This run uses the IHP SG13G2 PDK with a modified .lib file. The gates' delay, capacitance and power values were changed, so the results differ from those of the original IHP SG13G2. The other PDK files (.lef, .gds, wire RC) are unchanged.

File: src/rtl/ahb_arb_pkg.sv
// rtl/ahb_arb_pkg.sv - shared AHB encodings, arbiter state type and burst-length helper
package ahb_arb_pkg;

    typedef enum logic [1:0] {
        HTRANS_IDLE   = 2'd0,
        HTRANS_BUSY   = 2'd1,
        HTRANS_NONSEQ = 2'd2,
        HTRANS_SEQ    = 2'd3
    } htrans_t;

    typedef enum logic [2:0] {
        HBURST_SINGLE = 3'd0,
        HBURST_INCR   = 3'd1,
        HBURST_WRAP4  = 3'd2,
        HBURST_INCR4  = 3'd3,
        HBURST_WRAP8  = 3'd4,
        HBURST_INCR8  = 3'd5,
        HBURST_WRAP16 = 3'd6,
        HBURST_INCR16 = 3'd7
    } hburst_t;

    typedef enum logic [1:0] {
        ST_IDLE   = 2'd0,
        ST_OWNED  = 2'd1,
        ST_BURST  = 2'd2,
        ST_LOCKED = 2'd3
    } arb_state_t;

    // Re-arbitration is allowed once at most this many beats remain.
    localparam logic [4:0] CNT_REARB_MAX = 5'd1;

    // Number of beats in a burst; undefined-length INCR counts as one beat.
    function automatic logic [4:0] burst_beats(input hburst_t burst);
        logic [4:0] beats;
        case (burst)
            HBURST_WRAP4,  HBURST_INCR4:  beats = 5'd4;
            HBURST_WRAP8,  HBURST_INCR8:  beats = 5'd8;
            HBURST_WRAP16, HBURST_INCR16: beats = 5'd16;
            default:                      beats = 5'd1;
        endcase
        return beats;
    endfunction

endpackage

File: src/rtl/ahb_arbiter_if.sv
// rtl/ahb_arbiter_if.sv - arbitration signals between the bus masters and the arbiter
interface ahb_arbiter_if #(
    parameter int NUM_MASTERS = 4
);
    localparam int MASTER_W = $clog2(NUM_MASTERS);

    logic [NUM_MASTERS-1:0] HBUSREQ;
    logic [NUM_MASTERS-1:0] HLOCK;
    logic [1:0]             HTRANS;
    logic [2:0]             HBURST;
    logic                   HREADY;
    logic [NUM_MASTERS-1:0] HGRANT;
    logic [MASTER_W-1:0]    HMASTER;
    logic                   HMASTLOCK;

    // Master side: requests and the muxed address-phase controls go out, grants come back.
    modport master (
        output HBUSREQ, HLOCK, HTRANS, HBURST, HREADY,
        input  HGRANT, HMASTER, HMASTLOCK
    );

    // Arbiter side.
    modport slave (
        input  HBUSREQ, HLOCK, HTRANS, HBURST, HREADY,
        output HGRANT, HMASTER, HMASTLOCK
    );

endinterface

File: src/rtl/ahb_arb_pick.sv
// rtl/ahb_arb_pick.sv - combinational rotating picker: first requester after the start pointer
module ahb_arb_pick #(
    parameter  int NUM_MASTERS = 4,
    localparam int MASTER_W    = $clog2(NUM_MASTERS)
) (
    input  logic [NUM_MASTERS-1:0] req_i,
    input  logic [MASTER_W-1:0]    ptr_i,
    output logic [NUM_MASTERS-1:0] gnt_o,
    output logic                   valid_o
);

    // Walk ptr+1, ptr+2, ... wrapping, ending on ptr itself; first requester wins.
    always_comb begin
        logic [MASTER_W-1:0] idx;
        gnt_o   = '0;
        valid_o = 1'b0;
        idx     = '0;
        for (int i = 1; i <= NUM_MASTERS; i++) begin
            idx = MASTER_W'((int'(ptr_i) + i) % NUM_MASTERS);
            if (!valid_o && req_i[idx]) begin
                gnt_o[idx] = 1'b1;
                valid_o    = 1'b1;
            end
        end
    end

endmodule

File: src/rtl/ahb_arbiter.sv
// rtl/ahb_arbiter.sv - AHB bus arbiter with burst/lock protection; AHB_ARB_FIXED_PRIO_EN selects fixed priority
module ahb_arbiter
    import ahb_arb_pkg::*;
#(
    parameter int NUM_MASTERS    = 4,
    parameter int DEFAULT_MASTER = 0
) (
    input logic          HCLK,
    input logic          HRESET,
    ahb_arbiter_if.slave bus
);

    localparam int                     MASTER_W = $clog2(NUM_MASTERS);
    localparam logic [MASTER_W-1:0]    DEF_IDX  = MASTER_W'(DEFAULT_MASTER);
    localparam logic [NUM_MASTERS-1:0] DEF_GNT  = NUM_MASTERS'(1) << DEFAULT_MASTER;

    function automatic logic [MASTER_W-1:0] oh2idx(input logic [NUM_MASTERS-1:0] oh);
        logic [MASTER_W-1:0] idx;
        idx = '0;
        for (int i = 0; i < NUM_MASTERS; i++) begin
            if (oh[i]) idx = MASTER_W'(i);
        end
        return idx;
    endfunction

    logic [NUM_MASTERS-1:0] grant_q, grant_d;
    logic [MASTER_W-1:0]    grant_idx, grant_d_idx;
    logic [MASTER_W-1:0]    hmaster_q;
    logic                   hmastlock_q;
    logic [4:0]             cnt_q, cnt_d;
    arb_state_t             state_q, state_d;
    htrans_t                htrans;
    hburst_t                hburst;
    logic                   rearb_ok;
    logic [MASTER_W-1:0]    pick_ptr;
    logic [NUM_MASTERS-1:0] pick_gnt;
    logic                   pick_valid;

    assign htrans    = htrans_t'(bus.HTRANS);
    assign hburst    = hburst_t'(bus.HBURST);
    assign grant_idx = oh2idx(grant_q);

`ifdef AHB_ARB_FIXED_PRIO_EN
    // Starting the search just past the top index makes master 0 the highest priority.
    assign pick_ptr = MASTER_W'(NUM_MASTERS - 1);
`else
    logic [MASTER_W-1:0] ptr_q;
    assign pick_ptr = ptr_q;
`endif

    ahb_arb_pick #(
        .NUM_MASTERS(NUM_MASTERS)
    ) u_pick (
        .req_i  (bus.HBUSREQ),
        .ptr_i  (pick_ptr),
        .gnt_o  (pick_gnt),
        .valid_o(pick_valid)
    );

    // Remaining-beat count of the address-phase owner after this transfer is accepted.
    always_comb begin
        cnt_d = cnt_q;
        case (htrans)
            HTRANS_IDLE:   cnt_d = '0;
            HTRANS_BUSY:   cnt_d = cnt_q;
            HTRANS_NONSEQ: cnt_d = burst_beats(hburst) - 5'd1;
            HTRANS_SEQ:    cnt_d = (cnt_q == '0) ? '0 : cnt_q - 5'd1;
            default:       cnt_d = cnt_q;
        endcase
    end

    // Grant moves only when no lock is held and the burst is on its last beat or done.
    always_comb begin
        rearb_ok = (state_q != ST_LOCKED) && !bus.HLOCK[grant_idx] && (cnt_d <= CNT_REARB_MAX);
        grant_d  = grant_q;
        if (rearb_ok) begin
            grant_d = pick_valid ? pick_gnt : DEF_GNT;
        end
        grant_d_idx = oh2idx(grant_d);
        // LOCKED follows the master holding the grant after this edge, so a fresh
        // locked grantee is protected from its very first cycle.
        if (bus.HLOCK[grant_d_idx]) begin
            state_d = ST_LOCKED;
        end else if (htrans == HTRANS_IDLE) begin
            state_d = ST_IDLE;
        end else if (cnt_d > CNT_REARB_MAX) begin
            state_d = ST_BURST;
        end else begin
            state_d = ST_OWNED;
        end
    end

    // Arbiter FSM and registered outputs; a stalled bus (HREADY=0) freezes everything.
    always_ff @(posedge HCLK) begin
        if (HRESET) begin
            grant_q     <= DEF_GNT;
            hmaster_q   <= DEF_IDX;
            hmastlock_q <= 1'b0;
            cnt_q       <= '0;
            state_q     <= ST_IDLE;
`ifndef AHB_ARB_FIXED_PRIO_EN
            ptr_q       <= DEF_IDX;
`endif
        end else if (bus.HREADY) begin
            grant_q     <= grant_d;
            hmaster_q   <= grant_idx;
            hmastlock_q <= bus.HLOCK[grant_idx];
            cnt_q       <= cnt_d;
            state_q     <= state_d;
`ifndef AHB_ARB_FIXED_PRIO_EN
            if (grant_d != grant_q) begin
                ptr_q <= grant_d_idx;
            end
`endif
        end
    end

    assign bus.HGRANT    = grant_q;
    assign bus.HMASTER   = hmaster_q;
    assign bus.HMASTLOCK = hmastlock_q;

    // A grant must always name exactly one master.
    assert property (@(posedge HCLK) disable iff (HRESET) $onehot(grant_q));

endmodule

File: src/flat_wrapper.sv
// flat-port wrapper written by rule: the top's interface ports become plain ports
module ahb_arbiter_flat import ahb_arb_pkg::*;
#(
    parameter int NUM_MASTERS    = 4,
    parameter int DEFAULT_MASTER = 0
)
  (HCLK, HRESET, bus_HBUSREQ, bus_HLOCK, bus_HTRANS, bus_HBURST, bus_HREADY, bus_HGRANT, bus_HMASTER, bus_HMASTLOCK);
  ahb_arbiter_if #(.NUM_MASTERS(NUM_MASTERS)) bus_i ();
  input logic HCLK;
  input logic HRESET;
  input wire logic [$bits(bus_i.HBUSREQ)-1:0] bus_HBUSREQ;
  input wire logic [$bits(bus_i.HLOCK)-1:0] bus_HLOCK;
  input wire logic [$bits(bus_i.HTRANS)-1:0] bus_HTRANS;
  input wire logic [$bits(bus_i.HBURST)-1:0] bus_HBURST;
  input wire logic [$bits(bus_i.HREADY)-1:0] bus_HREADY;
  output wire logic [$bits(bus_i.HGRANT)-1:0] bus_HGRANT;
  output wire logic [$bits(bus_i.HMASTER)-1:0] bus_HMASTER;
  output wire logic [$bits(bus_i.HMASTLOCK)-1:0] bus_HMASTLOCK;
  assign bus_i.HBUSREQ = bus_HBUSREQ;
  assign bus_i.HLOCK = bus_HLOCK;
  assign bus_i.HTRANS = bus_HTRANS;
  assign bus_i.HBURST = bus_HBURST;
  assign bus_i.HREADY = bus_HREADY;
  assign bus_HGRANT = bus_i.HGRANT;
  assign bus_HMASTER = bus_i.HMASTER;
  assign bus_HMASTLOCK = bus_i.HMASTLOCK;
  ahb_arbiter #(.NUM_MASTERS(NUM_MASTERS), .DEFAULT_MASTER(DEFAULT_MASTER)) u_core (.HCLK(HCLK), .HRESET(HRESET), .bus(bus_i));
endmodule
File: config.mk
export PLATFORM = ihp-sg13g2
export DESIGN_NAME = ahb_arbiter_flat
export DESIGN_NICKNAME = d
export VERILOG_FILES = /design/src/rtl/ahb_arb_pkg.sv /design/src/rtl/ahb_arbiter_if.sv /design/src/rtl/ahb_arb_pick.sv /design/src/rtl/ahb_arbiter.sv /design/src/flat_wrapper.sv
export SDC_FILE = /design/constraint.sdc
export NUM_CORES = 1
export LEC_CHECK = 0
export ABC_AREA = 1
export BUFFER_PORTS_ARGS = -buffer_cell sg13g2_buf_2
export CAP_MARGIN = 20
export CORE_MARGIN = 20
export CORE_UTILIZATION = 40
export CTS_CLUSTER_SIZE = 7
export DETAILED_ROUTE_END_ITERATION = 16
export LIB_FILES = /design/modified/sg13g2_stdcell_typ_1p20V_25C.lib
export PLACE_DENSITY_LB_ADDON = 0.05
export SETUP_SLACK_MARGIN = 0.2
export SLEW_MARGIN = 20
export SYNTH_ARGS = -nofsm -noshare
export SYNTH_HDL_FRONTEND = slang
export SYNTH_SLANG_ARGS = --single-unit
File: constraint.sdc
create_clock -name HCLK -period 1.7 [get_ports HCLK]
set_clock_uncertainty 0.1 [all_clocks]
set_input_delay 0.34 -clock HCLK [delete_from_list [all_inputs] [get_ports HCLK]]
set_output_delay 0.34 -clock HCLK [all_outputs]
set_load 0.005 [all_outputs]
File: ihp-sg13g2_excerpts/config.mk
# Excerpt of ihp-sg13g2/config.mk
# A value set with ?= is a default, which the design's own settings replace.
export DONT_USE_CELLS += \
sg13g2_lgcp_1 \
sg13g2_sighold \
sg13g2_slgcp_1 \
sg13g2_dfrbp_2
export IO_PLACER_V ?= Metal2
export IO_PLACER_H ?= Metal3
export CORE_MARGIN ?= 17.5
export PLACE_DENSITY ?= 0.65
export MIN_ROUTING_LAYER    ?= Metal2
export MAX_ROUTING_LAYER    ?= Metal5
File: ihp-sg13g2_excerpts/tech.lef
# Excerpt of ihp-sg13g2/lef/sg13g2_tech.lef
LAYER Metal1
  TYPE ROUTING ;
  DIRECTION HORIZONTAL ;
  PITCH 0.42 ;
  WIDTH 0.16 ;
END Metal1
LAYER Metal2
  TYPE ROUTING ;
  DIRECTION VERTICAL ;
  PITCH 0.48 ;
  WIDTH 0.20 ;
END Metal2
LAYER Metal3
  TYPE ROUTING ;
  DIRECTION HORIZONTAL ;
  PITCH 0.42 ;
  WIDTH 0.20 ;
END Metal3
LAYER Metal4
  TYPE ROUTING ;
  DIRECTION VERTICAL ;
  PITCH 0.48 ;
  WIDTH 0.20 ;
END Metal4
LAYER Metal5
  TYPE ROUTING ;
  DIRECTION HORIZONTAL ;
  PITCH 0.42 ;
  WIDTH 0.20 ;
END Metal5
# Excerpt of ihp-sg13g2/lef/sg13g2_stdcell.lef
SITE CoreSite
  CLASS CORE ;
  SIZE 0.48 BY 3.78 ;
END CoreSite
File: ihp-sg13g2_excerpts/setRC.tcl
# Excerpt of ihp-sg13g2/setRC.tcl
# kohm/um and pF/um, for estimates until the routed wires are extracted.
set_layer_rc -layer Metal2 -resistance 2.53519E-03 -capacitance 1.69121E-04
set_layer_rc -layer Metal3 -resistance 1.54329E-03 -capacitance 1.82832E-04
set_layer_rc -layer Metal4 -resistance 6.31424E-04 -capacitance 1.66454E-04
set_layer_rc -layer Metal5 -resistance 6.84051E-04 -capacitance 8.57431E-05
set_wire_rc -signal -resistance 2.07259E-03 -capacitance 1.73072E-04
set_wire_rc -clock -resistance 2.48603E-03 -capacitance 1.44812E-04
File: ihp-sg13g2_excerpts/modified/cells.lib
/* Modified .lib (not the original IHP SG13G2 values) */
/* An excerpt, not the whole library; the values are the modified ones that the flow read. Cells:
   for some kinds of gate, the type with the most instances after synthesis of run 1. It also covers
   part of the worst setup path after layout of run 1. Delay tables are given for some arcs of that
   path, cut to the rows and columns near its slews and loads. Of an arc's conditions, only those
   that set its delay on the path are kept. Further tables are examples, with their first few index
   points only. Everything else is left out. */
/* /design/modified/sg13g2_stdcell_typ_1p20V_25C.lib (modified) */
library (sg13g2_stdcell_typ_1p20V_25C) {
  delay_model : table_lookup;
  capacitive_load_unit (1,pf);
  leakage_power_unit : "1pW";
  time_unit : "1ns";
  voltage_unit : "1V";
  input_threshold_pct_fall : 50;
  input_threshold_pct_rise : 50;
  nom_voltage : 1.2;
  output_threshold_pct_fall : 50;
  output_threshold_pct_rise : 50;
  slew_lower_threshold_pct_fall : 20;
  slew_lower_threshold_pct_rise : 20;
  slew_upper_threshold_pct_fall : 80;
  slew_upper_threshold_pct_rise : 80;
  power_lut_template (POWER_7x7ds1) {
    variable_1 : input_transition_time;
    variable_2 : total_output_net_capacitance;
  }
  lu_table_template (TIMING_DELAY_7x7ds1) {
    variable_1 : input_net_transition;
    variable_2 : total_output_net_capacitance;
  }
  power_lut_template (passive_POWER_7x1ds1) {
    variable_1 : input_transition_time;
  }
  cell (sg13g2_a21oi_1) {
    area : 9.072;
    cell_leakage_power : 103.029;
    pin (Y) {
      direction : "output";
      function : "!((A1*A2)+B1)";
      max_capacitance : 0.3;
      timing () {
        related_pin : "A1";
        timing_sense : negative_unate;
        timing_type : combinational;
        cell_rise (TIMING_DELAY_7x7ds1) {
          index_1 ("0.0186, 0.0966");
          index_2 ("0.001, 0.0234");
          values ( \
            "0.0567613, 0.216231", \
            "0.0879038, 0.255506" \
          );
        }
      }
    }
    pin (A1) {
      direction : "input";
      capacitance : 0.00343587;
    }
    pin (A2) {
      direction : "input";
      capacitance : 0.00347642;
    }
    pin (B1) {
      direction : "input";
      capacitance : 0.00328125;
    }
  }
  cell (sg13g2_and3_1) {
    area : 12.7008;
    cell_leakage_power : 121.729;
    pin (X) {
      direction : "output";
      function : "(A*B*C)";
      max_capacitance : 0.3;
      timing () {
        related_pin : "A";
        timing_sense : positive_unate;
        timing_type : combinational;
        cell_rise (TIMING_DELAY_7x7ds1) {
          index_1 ("0.0186, 0.0966, 0.174");
          index_2 ("0.001, 0.0234, 0.039");
          values ( \
            "0.122265, 0.225091, 0.284881", \
            "0.165512, 0.269032, 0.329214", \
            "0.196995, 0.302603, 0.362814" \
          );
        }
      }
    }
    pin (A) {
      direction : "input";
      capacitance : 0.00225679;
    }
    pin (B) {
      direction : "input";
      capacitance : 0.00223782;
    }
    pin (C) {
      direction : "input";
      capacitance : 0.00224501;
    }
  }
  cell (sg13g2_buf_1) {
    area : 7.2576;
    cell_leakage_power : 103.698;
    pin (X) {
      direction : "output";
      function : "A";
      max_capacitance : 0.3;
    }
    pin (A) {
      direction : "input";
      capacitance : 0.00183335;
    }
  }
  cell (sg13g2_buf_2) {
    area : 9.072;
    pin (X) {
      direction : "output";
      function : "A";
      max_capacitance : 0.6;
      timing () {
        related_pin : "A";
        timing_sense : positive_unate;
        timing_type : combinational;
        cell_rise (TIMING_DELAY_7x7ds1) {
          index_1 ("0.0966, 0.174");
          index_2 ("0.001, 0.0468");
          values ( \
            "0.145873, 0.256968", \
            "0.183663, 0.297069" \
          );
        }
      }
    }
    pin (A) {
      direction : "input";
      capacitance : 0.0021216;
    }
  }
  cell (sg13g2_buf_8) {
    area : 23.5872;
    pin (X) {
      direction : "output";
      function : "A";
      max_capacitance : 2.4;
      timing () {
        related_pin : "A";
        timing_sense : positive_unate;
        timing_type : combinational;
        cell_rise (TIMING_DELAY_7x7ds1) {
          index_1 ("0.0966, 0.174, 0.3294");
          index_2 ("0.001, 0.1872, 0.312");
          values ( \
            "0.146138, 0.261604, 0.329804", \
            "0.184511, 0.303039, 0.371093", \
            "0.239997, 0.365488, 0.43299" \
          );
        }
      }
    }
    pin (A) {
      direction : "input";
      capacitance : 0.00693828;
    }
  }
  cell (sg13g2_dfrbpq_1) {
    area : 48.9888;
    cell_leakage_power : 418.623;
    pin (Q) {
      direction : "output";
      function : "IQ";
      max_capacitance : 0.3;
    }
    pin (CLK) {
      direction : "input";
      capacitance : 0.00296356;
      internal_power () {
        rise_power (passive_POWER_7x1ds1) {
          index_1 ("0.0186, 0.0966");
          values ( \
            "0.0152446, 0.0147115" \
          );
        }
      }
    }
    pin (D) {
      direction : "input";
      capacitance : 0.00151899;
    }
    pin (RESET_B) {
      direction : "input";
      capacitance : 0.00544273;
    }
    ff (IQ,IQN) {
      clear : "RESET_B'";
      clocked_on : "CLK";
      next_state : "D";
    }
  }
  cell (sg13g2_dfrbpq_2) {
    area : 50.8032;
    pin (Q) {
      direction : "output";
      function : "IQ";
      max_capacitance : 0.6;
      timing () {
        related_pin : "CLK";
        timing_sense : non_unate;
        timing_type : rising_edge;
        cell_rise (TIMING_DELAY_7x7ds1) {
          index_1 ("0.0186, 0.0966, 0.174");
          index_2 ("0.001, 0.0468, 0.078");
          values ( \
            "0.175853, 0.251207, 0.296944", \
            "0.215279, 0.290624, 0.336327", \
            "0.242251, 0.317579, 0.363238" \
          );
        }
      }
    }
    pin (CLK) {
      direction : "input";
      capacitance : 0.00297359;
    }
    pin (D) {
      direction : "input";
      capacitance : 0.00152291;
    }
    pin (RESET_B) {
      direction : "input";
      capacitance : 0.00548987;
    }
    ff (IQ,IQN) {
      clear : "RESET_B'";
      clocked_on : "CLK";
      next_state : "D";
    }
  }
  cell (sg13g2_inv_1) {
    area : 5.4432;
    cell_leakage_power : 88.8345;
    pin (Y) {
      direction : "output";
      function : "!(A)";
      max_capacitance : 0.3;
      timing () {
        related_pin : "A";
        timing_sense : negative_unate;
        timing_type : combinational;
        cell_rise (TIMING_DELAY_7x7ds1) {
          index_1 ("0.0186, 0.0966");
          index_2 ("0.001, 0.0234, 0.039");
          values ( \
            "0.0355769, 0.146872, 0.221677", \
            "0.0689118, 0.220366, 0.298152" \
          );
        }
      }
    }
    pin (A) {
      direction : "input";
      capacitance : 0.00266673;
    }
  }
  cell (sg13g2_nand2_1) {
    area : 7.2576;
    cell_leakage_power : 112.119;
    pin (Y) {
      direction : "output";
      function : "!(A*B)";
      max_capacitance : 0.3;
      timing () {
        related_pin : "A";
        timing_sense : negative_unate;
        timing_type : combinational;
        cell_rise (TIMING_DELAY_7x7ds1) {
          index_1 ("0.0186, 0.0966");
          index_2 ("0.001, 0.0234");
          values ( \
            "0.0308965, 0.11813", \
            "0.0594396, 0.176138" \
          );
        }
      }
    }
    pin (A) {
      direction : "input";
      capacitance : 0.00256848;
    }
    pin (B) {
      direction : "input";
      capacitance : 0.00265053;
    }
  }
  cell (sg13g2_nor2_1) {
    area : 7.2576;
    cell_leakage_power : 61.3634;
    pin (Y) {
      direction : "output";
      function : "!(A+B)";
      max_capacitance : 0.3;
      internal_power () {
        related_pin : "B";
        rise_power (POWER_7x7ds1) {
          index_1 ("0.0186, 0.0966");
          index_2 ("0.001, 0.0234, 0.039");
          values ( \
            "0.00203968, 0.00242118, 0.00242347", \
            "0.00196351, 0.00218989, 0.00222233" \
          );
        }
      }
    }
    pin (A) {
      direction : "input";
      capacitance : 0.00367922;
    }
    pin (B) {
      direction : "input";
      capacitance : 0.00353206;
    }
  }
  cell (sg13g2_nor2_2) {
    area : 10.8864;
    pin (Y) {
      direction : "output";
      function : "!(A+B)";
      max_capacitance : 0.3;
      timing () {
        related_pin : "A";
        timing_sense : negative_unate;
        timing_type : combinational;
        cell_fall (TIMING_DELAY_7x7ds1) {
          index_1 ("0.0186, 0.0966, 0.174");
          index_2 ("0.001, 0.0234");
          values ( \
            "0.0212803, 0.0457352", \
            "0.0440009, 0.0827694", \
            "0.05678, 0.107809" \
          );
        }
      }
    }
    pin (A) {
      direction : "input";
      capacitance : 0.00702202;
    }
    pin (B) {
      direction : "input";
      capacitance : 0.00678123;
    }
  }
  cell (sg13g2_nor3_2) {
    area : 16.3296;
    pin (Y) {
      direction : "output";
      function : "!(A+B+C)";
      max_capacitance : 0.6;
      timing () {
        related_pin : "C";
        timing_sense : negative_unate;
        timing_type : combinational;
        cell_fall (TIMING_DELAY_7x7ds1) {
          index_1 ("0.0186, 0.0966");
          index_2 ("0.001, 0.0468, 0.078");
          values ( \
            "0.0197242, 0.0675349, 0.0986508", \
            "0.0390515, 0.109315, 0.142993" \
          );
        }
      }
    }
    pin (A) {
      direction : "input";
      capacitance : 0.00696922;
    }
    pin (B) {
      direction : "input";
      capacitance : 0.00695968;
    }
    pin (C) {
      direction : "input";
      capacitance : 0.00674194;
    }
  }
  cell (sg13g2_o21ai_1) {
    area : 9.072;
    cell_leakage_power : 88.648;
    pin (Y) {
      direction : "output";
      function : "!((A1+A2)*B1)";
      max_capacitance : 0.3;
      timing () {
        related_pin : "B1";
        timing_sense : negative_unate;
        timing_type : combinational;
        when : "(!A1 * A2)";
        cell_fall (TIMING_DELAY_7x7ds1) {
          index_1 ("0.0186, 0.0966");
          index_2 ("0.001, 0.0234");
          values ( \
            "0.0299218, 0.122913", \
            "0.0502923, 0.161607" \
          );
        }
      }
      internal_power () {
        related_pin : "B1";
        rise_power (POWER_7x7ds1) {
          index_1 ("0.0186, 0.0966");
          index_2 ("0.001, 0.0234, 0.039");
          values ( \
            "0.00124282, 0.0016197, 0.00161411", \
            "0.00113027, 0.00144649, 0.00147509" \
          );
        }
      }
    }
    pin (A1) {
      direction : "input";
      capacitance : 0.00273096;
    }
    pin (A2) {
      direction : "input";
      capacitance : 0.00270589;
    }
    pin (B1) {
      direction : "input";
      capacitance : 0.0025998;
    }
  }
  cell (sg13g2_tiehi) {
    area : 7.2576;
    cell_leakage_power : 43.5496;
    pin (L_HI) {
      direction : "output";
      function : "1";
    }
  }
  cell (sg13g2_xnor2_1) {
    area : 14.5152;
    cell_leakage_power : 124.651;
    pin (Y) {
      direction : "output";
      function : "!(A^B)";
      max_capacitance : 0.3;
      timing () {
        related_pin : "A";
        timing_sense : non_unate;
        timing_type : combinational;
        cell_rise (TIMING_DELAY_7x7ds1) {
          index_1 ("0.0186, 0.0966");
          index_2 ("0.001, 0.0234, 0.039");
          values ( \
            "0.0495005, 0.169638, 0.251476", \
            "0.0745634, 0.198911, 0.28108" \
          );
        }
      }
    }
    pin (A) {
      direction : "input";
      capacitance : 0.00556557;
    }
    pin (B) {
      direction : "input";
      capacitance : 0.00503743;
    }
  }
}
(results with the modified .lib)
# ---- Word level (Yosys, flattened, before mapping)
# Index checks and enable logic that the tools add are counted.
dict set report word_totals {
  word_cells 100
  input_bits 16
  register_bits 16
}
dict set report op_classes {
  eq_ne 11
  n_addsub 6
  n_bitwise 3
  n_mux 43
  magnitude_cmp 12
  reduce_logical 19
}
# operator n
set op_table {}
lappend op_table {{$mux 4} 6}
lappend op_table {{$pmux 5 s4} 1}
lappend op_table {{$lt 2x3->1 const B} 6}
lappend op_table {{$mux 1} 16}
lappend op_table {{$pmux 5 s3} 1}
lappend op_table {{$mux 2} 7}
lappend op_table {{$bmux 1 s2} 6}
lappend op_table {{$eq 3x3->1 const B} 4}
lappend op_table {{$or 4x4->4} 3}
lappend op_table {{$mux 5} 2}
lappend op_table {{$sub 5x1->5 const B} 2}
lappend op_table {{$logic_and 1x1->1} 9}
lappend op_table {{$demux 1 s2} 4}
lappend op_table {{$ge 2x1->1 const B} 4}
lappend op_table {{$eq 3x2->1 const B} 2}
lappend op_table {{$reduce_or 2->1} 3}
lappend op_table {{$gt 5x1->1 const B} 1}
lappend op_table {{$le 5x1->1 const B} 1}
lappend op_table {{$logic_not 5->1} 1}
lappend op_table {{$add 2x1->2 const B} 2}
lappend op_table {{$add 2x2->2 const B} 2}
lappend op_table {{$eq 2x2->1 const B} 2}
lappend op_table {{$logic_not 1->1} 4}
lappend op_table {{$ne 4x4->1} 1}
lappend op_table {{4 further kinds} 4}

# ---- Longest topological paths before layout
# Gate-level depths: netlist of run 1.
dict set report depth {
  ltp_word 21
  depth_mapped 18
  depth_no_buf 18
}

# ---- Cells and area by module
# A second synthesis of run 1 with hierarchy kept.
dict set report hier_totals {
  hier_cells 242
  hier_area_um2 2768.7
}
# module seq_area_each_um2 cells_each area_per_inst_um2 instances
set by_module_without_submodules {}
lappend by_module_without_submodules {ahb_arbiter 783.8 171 2119.2 1}
lappend by_module_without_submodules {ahb_arb_pick 0.0 71 649.6 1}

# ---- Worst setup path before layout of run 1
# OpenSTA, ideal clock, no wires.
dict set report synth_timing {
  path_type {input to register}
  from {in bus_HTRANS[1]}
  to {reg u_core.state_q[0]}
  required_time_ns 1.474
  t_arrival_ns 1.523
  slack_ns -0.048
  cell_stages 15
  path_buffers 1
  path_cell_list {nand2_2 -> nor2_2 -> nor2_1 -> nor3_1 -> nand2_2 -> nor2_2 -> nand2_2 -> buf_4 -> o21ai_1 -> o21ai_1 -> nor2_1 -> nor2b_1 -> nor2_2 -> nor2_1 -> nor2_1}
}
dict set report synth_between {
  elab_chain_cells 11
  elab_cells_between_ends 17
  classes_between {order compare (2); eq/ne (3); mux (10); reduce/logical (2)}
}
# item line_no
set synth_lines {}
lappend synth_lines {{from (decl)} flat_wrapper.sv:13} ;# input wire logic [$bits(bus_i.HTRANS)-1:0] bus_HTRANS;
lappend synth_lines {{$eq 2x2->1 (tied with other cells)} ahb_arbiter.sv:63} ;# case (htrans)
lappend synth_lines {{$pmux 5 s4} ahb_arbiter.sv:63}
lappend synth_lines {{$le 5x1->1} ahb_arbiter.sv:74} ;# rearb_ok = (state_q != ST_LOCKED) && !bus.HLOCK[grant_idx] && (cnt_d <= CNT_REARB_MAX);
lappend synth_lines {{$logic_and 1x1->1} ahb_arbiter.sv:74}
lappend synth_lines {{$mux 4} ahb_arbiter.sv:76} ;# if (rearb_ok) begin
lappend synth_lines {{$mux 1} ahb_arbiter.sv:21} ;# if (oh[i]) idx = MASTER_W'(i);
lappend synth_lines {{$mux 2 (2 in series)} ahb_arbiter.sv:21}
lappend synth_lines {{$bmux 1 s2} ahb_arbiter.sv:82} ;# if (bus.HLOCK[grant_d_idx]) begin
lappend synth_lines {{$mux 1 (not written as such)} ahb_arbiter.sv:82}
lappend synth_lines {{$mux 2 *} ahb_arbiter.sv:82}
lappend synth_lines {{to (signal assigned)} ahb_arbiter.sv:109} ;# state_q <= state_d;
lappend synth_lines {{to (decl)} ahb_arbiter.sv:31} ;# arb_state_t state_q, state_d;
# Every way passes the cells marked *; elsewhere a longest branch is shown, timed or not. The select of a mux whose other input is x is not followed.
# A chain may end at the register's enable or synchronous reset.

# ---- Worst setup path after layout of run 1
dict set report layout_timing {
  from {reg u_core.ptr_q[0], in the netlist u_core.pick_ptr[0]}
  to {reg u_core.state_q[1]}
}
dict set report layout_between {
  elab_chain_cells 21
  elab_cells_between_ends 57
  classes_between {add/sub (4); order compare (8); mux (32); bitwise (3); reduce/logical (10)}
}
# item line_no
set layout_lines {}
lappend layout_lines {{from (decl)} ahb_arbiter.sv:47} ;# logic [MASTER_W-1:0] ptr_q;
lappend layout_lines {{from (signal assigned)} ahb_arbiter.sv:112} ;# ptr_q <= grant_d_idx;
lappend layout_lines {{parallel branches: the longest is 13 deep, another holds $lt 2x3->1} -}
lappend layout_lines {{$mux 4 *} ahb_arbiter.sv:77} ;# grant_d = pick_valid ? pick_gnt : DEF_GNT;
lappend layout_lines {{$mux 4 *} ahb_arbiter.sv:76}
lappend layout_lines {{$mux 1} ahb_arbiter.sv:21}
lappend layout_lines {{$mux 2} ahb_arbiter.sv:21}
lappend layout_lines {{$mux 2 *} ahb_arbiter.sv:21}
lappend layout_lines {{$bmux 1 s2 *} ahb_arbiter.sv:82}
lappend layout_lines {{$mux 1 (not written as such) *} ahb_arbiter.sv:82}
lappend layout_lines {{$mux 2 *} ahb_arbiter.sv:82}
# Mark *: on every way between the ends. The select of a mux whose other input is x is not followed.

# ---- Use of the excerpt's cells after synthesis of run 1
# lib_cell n area_um2
set synth_cell_usage {}
lappend synth_cell_usage {nor2_1 63 457.2}
lappend synth_cell_usage {o21ai_1 32 290.3}
lappend synth_cell_usage {inv_1 23 125.2}
lappend synth_cell_usage {dfrbpq_1 16 783.8}
lappend synth_cell_usage {a21oi_1 15 136.1}
lappend synth_cell_usage {nand2_1 13 94.3}
lappend synth_cell_usage {nor2_2 11 119.8}
lappend synth_cell_usage {buf_1 3 21.8}
lappend synth_cell_usage {xnor2_1 2 29.0}
lappend synth_cell_usage {buf_8 1 23.6}
lappend synth_cell_usage {and3_1 1 12.7}
lappend synth_cell_usage {tiehi 1 7.3}
lappend synth_cell_usage {{types not in the excerpt (13)} 60 624.2}
lappend synth_cell_usage {{all cells} 241 2725.2}

# ---- Cell delays on the worst setup path of the routed design of run 1
# Extracted parasitics: loads include the wires, and delays are computed at the effective capacitance, not at the whole load.
dict set report layout_launch {
  path_type {register to register}
  launch_clk_at_ns 0.2898
}
# lib_cell pins edge_in_out wire_delay_in_ns input_slew_ns load_cap_pF arc_delay_ns
set layout_arcs {}
lappend layout_arcs {dfrbpq_2 {CLK -> Q} {rise -> rise} 0.0000 0.0564 0.0456 0.2680}
lappend layout_arcs {buf_8 {A -> X} {rise -> rise} 0.0001 0.1071 0.0097 0.1568}
lappend layout_arcs {xnor2_1 {A -> Y} {rise -> rise} 0.0001 0.0356 0.0083 0.0942}
lappend layout_arcs {nor2_2 {B -> Y} {rise -> fall} 0.0001 0.0936 0.0125 0.0560}
lappend layout_arcs {o21ai_1 {A1 -> Y} {fall -> rise} 0.0001 0.0364 0.0124 0.1507}
lappend layout_arcs {buf_2 {A -> X} {rise -> rise} 0.0001 0.1508 0.0171 0.2119}
lappend layout_arcs {nor3_2 {C -> Y} {rise -> fall} 0.0001 0.0767 0.0084 0.0445}
lappend layout_arcs {nor2_2 {A -> Y} {fall -> rise} 0.0001 0.0413 0.0078 0.0603}
lappend layout_arcs {o21ai_1 {B1 -> Y} {rise -> fall} 0.0001 0.0454 0.0173 0.1092}
lappend layout_arcs {nor2_2 {A -> Y} {fall -> rise} 0.0001 0.1162 0.0075 0.0793}
lappend layout_arcs {nor2_2 {B -> Y} {rise -> fall} 0.0001 0.0508 0.0082 0.0352}
lappend layout_arcs {o21ai_1 {A1 -> Y} {fall -> rise} 0.0001 0.0304 0.0158 0.1714}
lappend layout_arcs {nor2_1 {A -> Y} {rise -> fall} 0.0001 0.1818 0.0047 0.0748}
lappend layout_arcs {nor2_1 {A -> Y} {fall -> rise} 0.0000 0.0486 0.0082 0.0847}
lappend layout_arcs {nor2_2 {A -> Y} {rise -> fall} 0.0001 0.0787 0.0123 0.0566}
lappend layout_arcs {nor2_1 {A -> Y} {fall -> rise} 0.0001 0.0361 0.0042 0.0595}
lappend layout_arcs {nor2_1 {B -> Y} {rise -> fall} 0.0000 0.0572 0.0024 0.0328}
dict set report layout_path_end {
  t_arrival_ns 2.0368
  required_time_ns 1.7826
  slack_ns -0.2543
}

(results with the modified .lib)
==> reports/results.ini, run 1 <==
[clocking]
cts_inserted_buffers=5
cts_root_buffer=buf_4
clk_pin_slew_ns=0.06
h-tree-depth=2
ctsHoldBuffers=0
cts.sinks=16
cts_buffer_depth=2
clock_latency_ns=0.30
cts_tree=built

[routing]
dr.first_iter.drc_count=37
wire_per_inst_um=15.4
viasPerCell=4.85
wl_metal3_mm=2.52
routed_wl_mm=5.68
drc=0
routed-via-count=1784
antenna_left=0
wl_metal2_mm=3.11
dr.pass1.iters=4
wl_metal4_um=39

[floorplan]
ios=23
initial_core_util=0.418
dieArea_sq_um=15000
die_h_um=123
num_rows=21
placeableCoreArea_sq_um=6520
tap_cells=0
dieWidth_um=123

[job]
cap_violations=0

[cells_and_area]
synthToLayoutAreaGrowth_pct=42.3
final_util=0.595
fin_nets=383
drive_above_1_share=0.277
num_antenna_cells=0
nFillCells=407

[grt]
grt_pass1_wl_mm=9.42
antenna_found_initial=0
grt_pass1_vias=1835
gr-usage-all-layers=0.0527
grt_max_degree=9
grt.overflow.total=0

[timing]
holdWs_ns=0.163
slew_viol_final=0
clock.fmax_mhz=512
tightest_slew_ns=0.250
relSlewSlack=0.900
fin_ws_ns=-0.254
rsz0062_at_grt=true
min_period_ns=1.95
final.period_utilization=1.15
setup_viol=6
drv_fanout=0
hold_viol=0

[power_and_ir_drop]
seq_power_share=0.369
p_leak_nw=141
power_frac_clock=0.087
p_sw_w=0.000849
p_int_w=0.00143
p_sw_frac=0.373
p_comb_frac=0.544
p_per_area_nw_per_um2=587
vdd_drop_max_uv=8140

[synthesis]
yosys.cell_types.count=25
synth_top_cell_by_area=dfrbpq_1
yosysMostFrequentCell=nor2_1
syn_inst=241
avgSynthCellArea_sq_um=11.3
ys_warn_count=1
synth_top_area_frac=0.288
seq_area_frac_synth=0.288
synth_commonest_cells=63 x nor2_1, 32 x o21ai_1, 23 x inv_1
syn_area_sq_um=2730
yosys-top-cells-area=dfrbpq_1 29%, nor2_1 17%, o21ai_1 11%
yosys_register_bits=16
ys.flop_type=dfrbpq_1

[setup_path]
setup.worst_path.end_class=register
arrival_ns=2.04
critical-path-top-delay-family=simple AND/OR/NAND/NOR gates
critical_path.max_fanout=7
path_class=register to register
reg2reg_depth=16
crit_chain=buf_8 > xnor2_1 > nor2_2 > o21ai_1 > buf_2 > nor3_2 > nor2_2 > o21ai_1 > nor2_2 > nor2_2 > o21ai_1 > nor2_1 > nor2_1 > nor2_2 > nor2_1 > nor2_1
critPathMaxStageDelay_ns=0.27
critical_path_required_ns=1.78
path_common_cell=nor2_2
critical_path_depth=16
critPathBufInv=2
slowest_stage=dfrbpq_2
startpoint_type=register

[hold_path]
hold_class=primary input to register
holdPathStages=2

[status]
run_status=complete, but fails checks
violations=setup timing

[placement]
io_buffers=21
routabilityCongestion=0.487
dp.final_hpwl_mm=4.57
place_ws_ns=-0.333

[worst register-to-register path: stages, from the launching register on]
cell and delay [ns]:
dfrbpq_2 0.27, buf_8 0.16, xnor2_1 0.09, nor2_2 0.06
o21ai_1 0.15, buf_2 0.21, nor3_2 0.04, nor2_2 0.06
o21ai_1 0.11, nor2_2 0.08, nor2_2 0.04, o21ai_1 0.17
nor2_1 0.07, nor2_1 0.08, nor2_2 0.06, nor2_1 0.06
nor2_1 0.03
[cells by family after synthesis]
group	after synthesis	share of synthesized area
XOR/XNOR	3	0.0160
AO/OA/AOI/OAI	48	0.162
other	1	0.00266
flip-flops	16	0.288
buffers and inverters	35	0.105
AND/OR/NAND/NOR	138	0.427
[registers in the layout (all words and copies together), names as in the netlist]
register / flops
u_core.bus.HGRANT: 4
u_core.bus.HMASTER: 2
u_core.bus.HMASTLOCK: 1
u_core.cnt_q: 5
u_core.pick_ptr: 2
u_core.state_q: 2
[power groups by stage]
stage,logic [W],clock network (W),registers [W]
6_report,0.00124,0.000198,0.000841
5_1_grt,0.00138,0.000225,0.000847
4_1_cts,0.00107,0.000207,0.000833
3_5_place_dp,0.000998,0,0.000847
3_3_place_gp,0.000999,0,0.000846
2_1_floorplan,0.000756,0,0.000833
[layer usage]
metal,track usage,share of wire
Metal5,0,0
Metal4,0,0.0069
Metal3,0.0882,0.44
Metal2,0.127,0.55
[what timing repair did]
action                                  in CTS  in global routing
endpoints found under the setup margin       8                  8
setup buffers                                5                  8
pin swaps                                   11                 28
resized for setup                           11                 31
[cell type report]
| type | instances | area [sq um] | share of cell area |
|---|---|---|---|
| Multi-Input combinational cell | 189 | 1800 | 0.464 |
| Inverter | 28 | 169 | 0.0435 |
| Clock buffer | 8 | 94.3 | 0.0243 |
| Sequential cell | 16 | 787 | 0.203 |
| Timing Repair Buffer | 111 | 911 | 0.235 |
| Tie cell | 16 | 116 | 0.0299 |
[path summary, 6_finish.rpt]
kind / from / to / slack [ns]
worst max-delay path: u_core.pick_ptr[0] / u_core.state_q[1] / -0.25
worst min-delay path: HRESET / u_core.pick_ptr[0] / 0.16
worst max register to register: u_core.pick_ptr[0] / u_core.state_q[1] / -0.25
worst min register to register: u_core.bus.HMASTER[1] / u_core.bus.HMASTER[1] / 0.25
[through the flow]
step	instance area (sq um)	power, W	cells	TNS (ns)
2_1_floorplan	2860	0.00159	256	-0.0724
3_3_place_gp	3490	0.00184	347	-1.45
3_5_place_dp	3490	0.00184	347	-1.51
4_1_cts	3680	0.00211	360	-0.874
5_1_grt	3880	0.00246	368	-2.12
6_report	3880	0.00228	368	-1.02
[layout by cell type (no fill, tap or decap), drive strengths merged]
cell type / n
a21oi: 16
nor3: 22
dfrbpq: 16
nand3: 2
buf: 119
and3: 1
xor2: 1
nand2: 19
inv: 28
nor2b: 18
xnor2: 2
tiehi: 16
nor2: 74
nand2b: 2
o21ai: 32
(Power assumes the default switching activity.)
==> run 2: changes to the inputs <==
--- a/config.mk
+++ b/config.mk
@@ -15,6 +15,7 @@
 export LIB_FILES = /design/modified/sg13g2_stdcell_typ_1p20V_25C.lib
 export PLACE_DENSITY_LB_ADDON = 0.05
 export SETUP_SLACK_MARGIN = 0.2
+export SKIP_CTS_REPAIR_TIMING = 1
 export SLEW_MARGIN = 20
 export SYNTH_ARGS = -nofsm -noshare
 export SYNTH_HDL_FRONTEND = slang
==> constraint.sdc (replaced) <==
create_clock -name HCLK -period 1.7 [get_ports HCLK]
set_clock_uncertainty 0.1 [all_clocks]
set_input_delay 0.085 -clock HCLK [delete_from_list [all_inputs] [get_ports HCLK]]
set_output_delay 0.085 -clock HCLK [all_outputs]
set_load 0.005 [all_outputs]
(results with the modified .lib)
==> run 2 against run 1 <==
The run still ends with setup timing unresolved. Non-clock buffer count down 17. Total power decreased by 8.4%. Hold slack worse by 0.16 ns. Combinational power is 15% lower. Sequential share of layout area rose by 1.4 points. Design area down 6.2%. Register-to-register slack better by 0.03 ns. Die area unchanged. Final cell count down 4.9%. Sequential cell count unchanged. Critical path type unchanged. Highest routed layer unchanged.
==> reports/results.ini, run 2 (same netlist as run 1, synthesis figures left out) <==
[status]
run_status=complete, but fails checks  ; unchanged
violations=setup timing  ; unchanged

[grt]
antenna_found_initial=0  ; unchanged
grt.overflow.total=0  ; unchanged
gr-usage-all-layers=0.0528  ; was 0.0527
grt_pass1_vias=1733  ; was 1835
grt_max_degree=9  ; unchanged
grt_pass1_wl_mm=9.45  ; was 9.42 mm

[routing]
wl_metal2_mm=3.20  ; was 3.11 mm
viasPerCell=4.78  ; was 4.85
wl_metal4_um=22  ; was 39 um
wire_per_inst_um=16.0  ; was 15.4 um
dr.pass1.iters=4  ; unchanged
top_layer=Metal4  ; unchanged
wl_metal3_mm=2.36  ; was 2.52 mm
drc=0  ; unchanged
routed-via-count=1673  ; was 1784
dr.first_iter.drc_count=24  ; was 37
routed_wl_mm=5.59  ; was 5.68 mm
antenna_left=0  ; unchanged

[timing]
tightest_slew_ns=0.286  ; was 0.250 ns
relSlewSlack=0.886  ; was 0.900
final.period_utilization=1.13  ; was 1.15
drv_fanout=0  ; unchanged
slew_viol_final=0  ; unchanged
holdWs_ns=0.00291  ; was 0.163 ns
clock.fmax_mhz=521  ; was 512 MHz
min_period_ns=1.92  ; was 1.95 ns
setup_viol=5  ; was 6
fin_ws_ns=-0.221  ; was -0.254 ns
hold_viol=0  ; unchanged
rsz0062_at_grt=true  ; unchanged

[placement]
io_buffers=21  ; unchanged
place_ws_ns=-0.217  ; was -0.333 ns
placed_area_sq_um=3420  ; was 3490 sq um
dp.final_hpwl_mm=4.65  ; was 4.57 mm
post-place-cells=339  ; was 347
routabilityCongestion=0.492  ; was 0.487

[setup_path]
critical_path.max_fanout=8  ; was 7
setup.worst_path.end_class=register  ; unchanged
arrival_ns=1.99  ; was 2.04 ns
path_common_cell=nor2_2  ; unchanged
path_class=register to register  ; unchanged
crit_chain=buf_8 > nor2b_2 > nor3_2 > nor2_2 > o21ai_1 > nor2_1 > nand2b_2 > o21ai_1 > nor2_2 > nor2_2 > o21ai_1 > nor2_1 > nor2_2 > nor2_2 > nor2_1 > nor2_1  ; was buf_8 > xnor2_1 > nor2_2 > o21ai_1 > buf_2 > nor3_2 > nor2_2 > o21ai_1 > nor2_2 > nor2_2 > o21ai_1 > nor2_1 > nor2_1 > nor2_2 > nor2_1 > nor2_1
startpoint_type=register  ; unchanged
critPathMaxStageDelay_ns=0.26  ; was 0.27 ns
critical_path_required_ns=1.77  ; was 1.78 ns
slowest_stage=dfrbpq_2  ; unchanged

[power_and_ir_drop]
seq_power_share=0.404  ; was 0.369
power_frac_clock=0.091  ; was 0.087
vdd_drop_max_uv=5090  ; was 8140 uV
p_sw_frac=0.365  ; was 0.373
p_sw_w=0.000761  ; was 0.000849 W
p_per_area_nw_per_um2=574  ; was 587 nW/um^2
p_int_w=0.00133  ; was 0.00143 W
p_comb_frac=0.505  ; was 0.544
p_leak_nw=150  ; was 141 nW

[cells_and_area]
largest_reg_flops=5  ; unchanged
num_antenna_cells=0  ; unchanged
final_util=0.558  ; was 0.595
largest_register=u_core.cnt_q  ; unchanged
nFillCells=419  ; was 407
fin_area_sq_um=3640  ; was 3880 sq um
drive_above_1_share=0.214  ; was 0.277
synthToLayoutAreaGrowth_pct=33.5  ; was 42.3%
layout_commonest_cell=buf_1  ; unchanged
final_cell_mix=68 x buf_1, 59 x nor2_1, 32 x o21ai_1, 25 x buf_2, 20 x inv_1  ; was 80 x buf_1, 44 x nor2_1, 32 x o21ai_1, 31 x buf_2, 30 x nor2_2
final_cells=350  ; was 368
fin_nets=366  ; was 383

[floorplan]
tap_cells=0  ; unchanged
initial_core_util=0.418  ; unchanged
dieWidth_um=123  ; unchanged
die_h_um=123  ; unchanged
ios=23  ; unchanged
placeableCoreArea_sq_um=6520  ; unchanged
num_rows=21  ; unchanged
dieArea_sq_um=15000  ; unchanged

[hold_path]
hold_class=primary input to register  ; unchanged

[job]
cap_violations=0  ; unchanged

[clocking]
cts_tree=built  ; unchanged
clk_pin_slew_ns=0.06  ; about the same
cts_buffer_depth=2  ; unchanged
cts.sinks=16  ; unchanged
cts_root_buffer=buf_4  ; unchanged
cts_inserted_buffers=5  ; unchanged
h-tree-depth=2  ; unchanged
clock_latency_ns=0.29  ; was 0.30 ns

-- run 2: cell types whose count changed in the layout (fill, tap and decap cells not counted), sizes merged --
| cell | before | now |
|---|---|---|
| buf | 119 | 100 |
| dlygate4sd3 | 0 | 1 |
-- run 2: per-stage QoR --
| step | total power [W] | setup TNS, ns |
|---|---|---|
| after floorplan | 0.00159 | 0 |
| after global placement | 0.00184 | -0.916 |
| after detailed placement | 0.00184 | -0.773 |
| after CTS | 0.00203 | -0.930 |
| after global routing | 0.00227 | -2.06 |
| final | 0.00209 | -0.868 |
-- run 2: power groups by stage --
stage	Combinational, W	Sequential [W]	Clock [W]
global route	0.00120	0.000851	0.000214
detailed placement	0.000993	0.000850	0
finish	0.00105	0.000844	0.000189
CTS	0.000996	0.000838	0.000199
global placement	0.000988	0.000849	0
floorplan	0.000753	0.000834	0
-- run 2: worst max-delay path: cells and delay by family (launching register included) --
kind                   cells  cell delay (ns)
flip-flops                 1             0.26
AO/OA/AOI/OAI              3             0.44
AND/OR/NAND/NOR           12             0.85
buffers and inverters      1             0.15
-- run 2: final timing paths --
kind,slack [ns],start,endpoint,depth (start not counted)
worst max register to register,-0.22,u_core.pick_ptr[0],u_core.state_q[0],16
worst min-delay path,0.003,bus_HREADY,u_core.cnt_q[1],3
worst max-delay path,-0.22,u_core.pick_ptr[0],u_core.state_q[0],16
worst min register to register,0.25,u_core.bus.HMASTER[1],u_core.bus.HMASTER[1],2
-- run 2: final cells by class --
| type | instances | area (sq um) | share of cell area |
|---|---|---|---|
| multi-input combinational | 189 | 1700 | 0.466 |
| timing repair buffer | 94 | 769 | 0.211 |
| tie | 16 | 116 | 0.0319 |
| inverter | 28 | 178 | 0.0489 |
| sequential | 16 | 791 | 0.217 |
| clock buffer | 7 | 87.1 | 0.0239 |
-- run 2: routing by layer --
metal / vias up / global-route usage
Metal3: 10 / 0.0822
Metal1: 984 / -
Metal5: - / 0
Metal2: 679 / 0.136
Metal4: 0 / 0
==> run 3: changes to the inputs <==
==> constraint.sdc (replaced) <==
create_clock -name HCLK -period 2.1 [get_ports HCLK]
set_clock_uncertainty 0.1 [all_clocks]
set_input_delay 0.105 -clock HCLK [delete_from_list [all_inputs] [get_ports HCLK]]
set_output_delay 0.105 -clock HCLK [all_outputs]
set_load 0.005 [all_outputs]
(results with the modified .lib)
==> run 3 against run 2 <==
The flow now finishes without violations. First-iteration DRC count rose by 140%. Hold slack improved by 0.051 ns. Via count fell by 4.6%. Register-to-register slack improved by 0.32 ns. Final cell count fell by 11%. Clock-buffer cell count fell by 2. Routed wire length fell by 5.4%. Die area did not move. Non-clock buffer count fell by 36. Global-route usage fell by 0.54 points.
==> reports/results.ini, run 3 (same netlist as run 1, synthesis figures left out) <==
[routing]
viasPerCell=5.12  ; was 4.78
antenna_left=0  ; unchanged
wl_metal4_um=36  ; was 22 um
routed_wl_mm=5.29  ; was 5.59 mm
drc=0  ; unchanged
dr.pass1.iters=4  ; unchanged
wl_metal3_mm=2.34  ; was 2.36 mm
routed-via-count=1596  ; was 1673
wl_metal2_mm=2.91  ; was 3.20 mm
wire_per_inst_um=16.9  ; was 16.0 um
dr.first_iter.drc_count=58  ; was 24

[grt]
grt_max_degree=9  ; unchanged
grt_pass1_wl_mm=8.29  ; was 9.45 mm
grt_pass1_vias=1584  ; was 1733
gr-usage-all-layers=0.0474  ; was 0.0528
antenna_found_initial=0  ; unchanged
grt.overflow.total=0  ; unchanged

[cells_and_area]
largest_register=u_core.cnt_q  ; unchanged
synthToLayoutAreaGrowth_pct=25.8  ; was 33.5%
multi_input_area_sq_um=1740  ; was 1700 sq um
drive_above_1_share=0.276  ; was 0.214
final_cell_mix=46 x nor2_1, 32 x o21ai_1, 31 x buf_1, 28 x nor2_2, 22 x buf_2  ; was 68 x buf_1, 59 x nor2_1, 32 x o21ai_1, 25 x buf_2, 20 x inv_1
fin_area_sq_um=3430  ; was 3640 sq um
layout_commonest_cell=nor2_1  ; was buf_1
seq_area_sq_um=787  ; was 791 sq um
nFillCells=417  ; was 419
fin_nets=330  ; was 366
largest_reg_flops=5  ; unchanged
num_antenna_cells=0  ; unchanged

[power_and_ir_drop]
seq_power_share=0.399  ; was 0.404
power_frac_clock=0.085  ; was 0.091
p_sw_frac=0.372  ; was 0.365
vdd_drop_max_uv=4160  ; was 5090 uV
p_total_w=0.00171  ; was 0.00209 W
p_comb_frac=0.516  ; was 0.505
p_sw_w=0.000637  ; was 0.000761 W
p_leak_nw=159  ; was 150 nW
p_int_w=0.00108  ; was 0.00133 W
p_per_area_nw_per_um2=499  ; was 574 nW/um^2

[placement]
placed_area_sq_um=3040  ; was 3420 sq um
routabilityCongestion=0.494  ; was 0.492
io_buffers=21  ; unchanged
dp.final_hpwl_mm=4.07  ; was 4.65 mm
place_ws_ns=0.0209  ; was -0.217 ns

[timing]
drv_fanout=0  ; unchanged
clock.fmax_mhz=499  ; was 521 MHz
hold_viol=0  ; unchanged
fin_tns_setup_ns=0  ; was -0.868 ns
relSlewSlack=0.867  ; was 0.886
holdWs_ns=0.0543  ; was 0.00291 ns
tightest_slew_ns=0.333  ; was 0.286 ns
final.period_utilization=0.954  ; was 1.13
fin_ws_ns=0.0960  ; was -0.221 ns
rsz0062_at_grt=true  ; unchanged
setup_viol=0  ; was 5
min_period_ns=2.00  ; was 1.92 ns
slew_viol_final=0  ; unchanged

[setup_path]
critical_path.max_fanout=8  ; unchanged
startpoint_type=register  ; unchanged
critical_path_required_ns=2.18  ; was 1.77 ns
path_class=register to register  ; unchanged
setup.worst_path.end_class=register  ; unchanged
arrival_ns=2.08  ; was 1.99 ns

[floorplan]
tap_cells=0  ; unchanged
dieArea_sq_um=15000  ; unchanged
die_h_um=123  ; unchanged
placeableCoreArea_sq_um=6520  ; unchanged
initial_core_util=0.418  ; unchanged
num_rows=21  ; unchanged
ios=23  ; unchanged
dieWidth_um=123  ; unchanged

[clocking]
clock_latency_ns=0.30  ; was 0.29 ns
cts.sinks=16  ; unchanged
cts_tree=built  ; unchanged
cts_inserted_buffers=5  ; unchanged
cts_buffer_depth=2  ; unchanged
clk_pin_slew_ns=0.06  ; about the same
cts_root_buffer=buf_4  ; unchanged
h-tree-depth=2  ; unchanged

[job]
cap_violations=0  ; unchanged

[hold_path]
hold_class=primary input to register  ; unchanged

[status]
run_status=complete, no violations  ; was complete, but fails checks

-- run 3: cell types whose count changed in the layout (fill, tap and decap cells not counted), moves of 3 or more --
cell,previous run,this run
buf_1,68,31
nor2_1,59,46
nor2_2,15,28
buf_2,25,22
-- run 3: per-layer routing --
| layer | share of wire | global-route usage | vias up |
|---|---|---|---|
| Metal1 | - | - | 908 |
| Metal2 | 0.55 | 0.110 | 678 |
| Metal5 | 0 | 0 | - |
| Metal3 | 0.44 | 0.0827 | 10 |
| Metal4 | 0.0068 | 0 | 0 |
-- run 3: critical path, cell delays in order (launching register included) --
cell and delay, ns:
dfrbpq_2 0.27, buf_1 0.15, nor2_1 0.05, nor2_2 0.08, inv_2 0.06, o21ai_1 0.19
buf_1 0.19, nor3_1 0.05, nand2_1 0.06, nand2_2 0.10, o21ai_1 0.15, o21ai_1 0.14
nor2_1 0.10, nor2_2 0.04, nor2_2 0.08, nor2_2 0.04, nor2_1 0.04
-- run 3: path summary, 6_finish.rpt --
kind	start	to	slack [ns]	cells after the start
max	u_core.pick_ptr[0]	u_core.state_q[0]	0.1	16
min reg2reg	u_core.bus.HMASTER[0]	u_core.bus.HMASTER[0]	0.24	2
max reg2reg	u_core.pick_ptr[0]	u_core.state_q[0]	0.1	16
min	bus_HBURST[1]	u_core.cnt_q[3]	0.05	4
-- run 3: power groups by stage --
stage | clock network, W | registers [W] | logic, W
2_1_floorplan | 0 | 0.000672 | 0.000599
3_3_place_gp | 0 | 0.000687 | 0.000709
3_5_place_dp | 0 | 0.000687 | 0.000706
4_1_cts | 0.000153 | 0.000677 | 0.000710
5_1_grt | 0.000165 | 0.000688 | 0.000989
6_report | 0.000146 | 0.000683 | 0.000883
-- run 3: area by class of cell --
| type | count | area share |
|---|---|---|
| Sequential cell | 16 | 0.230 |
| Timing Repair Buffer | 58 | 0.156 |
| Multi-Input combinational cell | 189 | 0.508 |
| Clock buffer | 5 | 0.0212 |
| Tie cell | 16 | 0.0339 |
| Inverter | 28 | 0.0508 |
-- run 3: through the flow --
stage	utilization	cells
floorplan	-	256
global placement	0.466	288
detailed placement	0.466	288
CTS	0.477	293
global route	0.526	312
finish	0.526	312
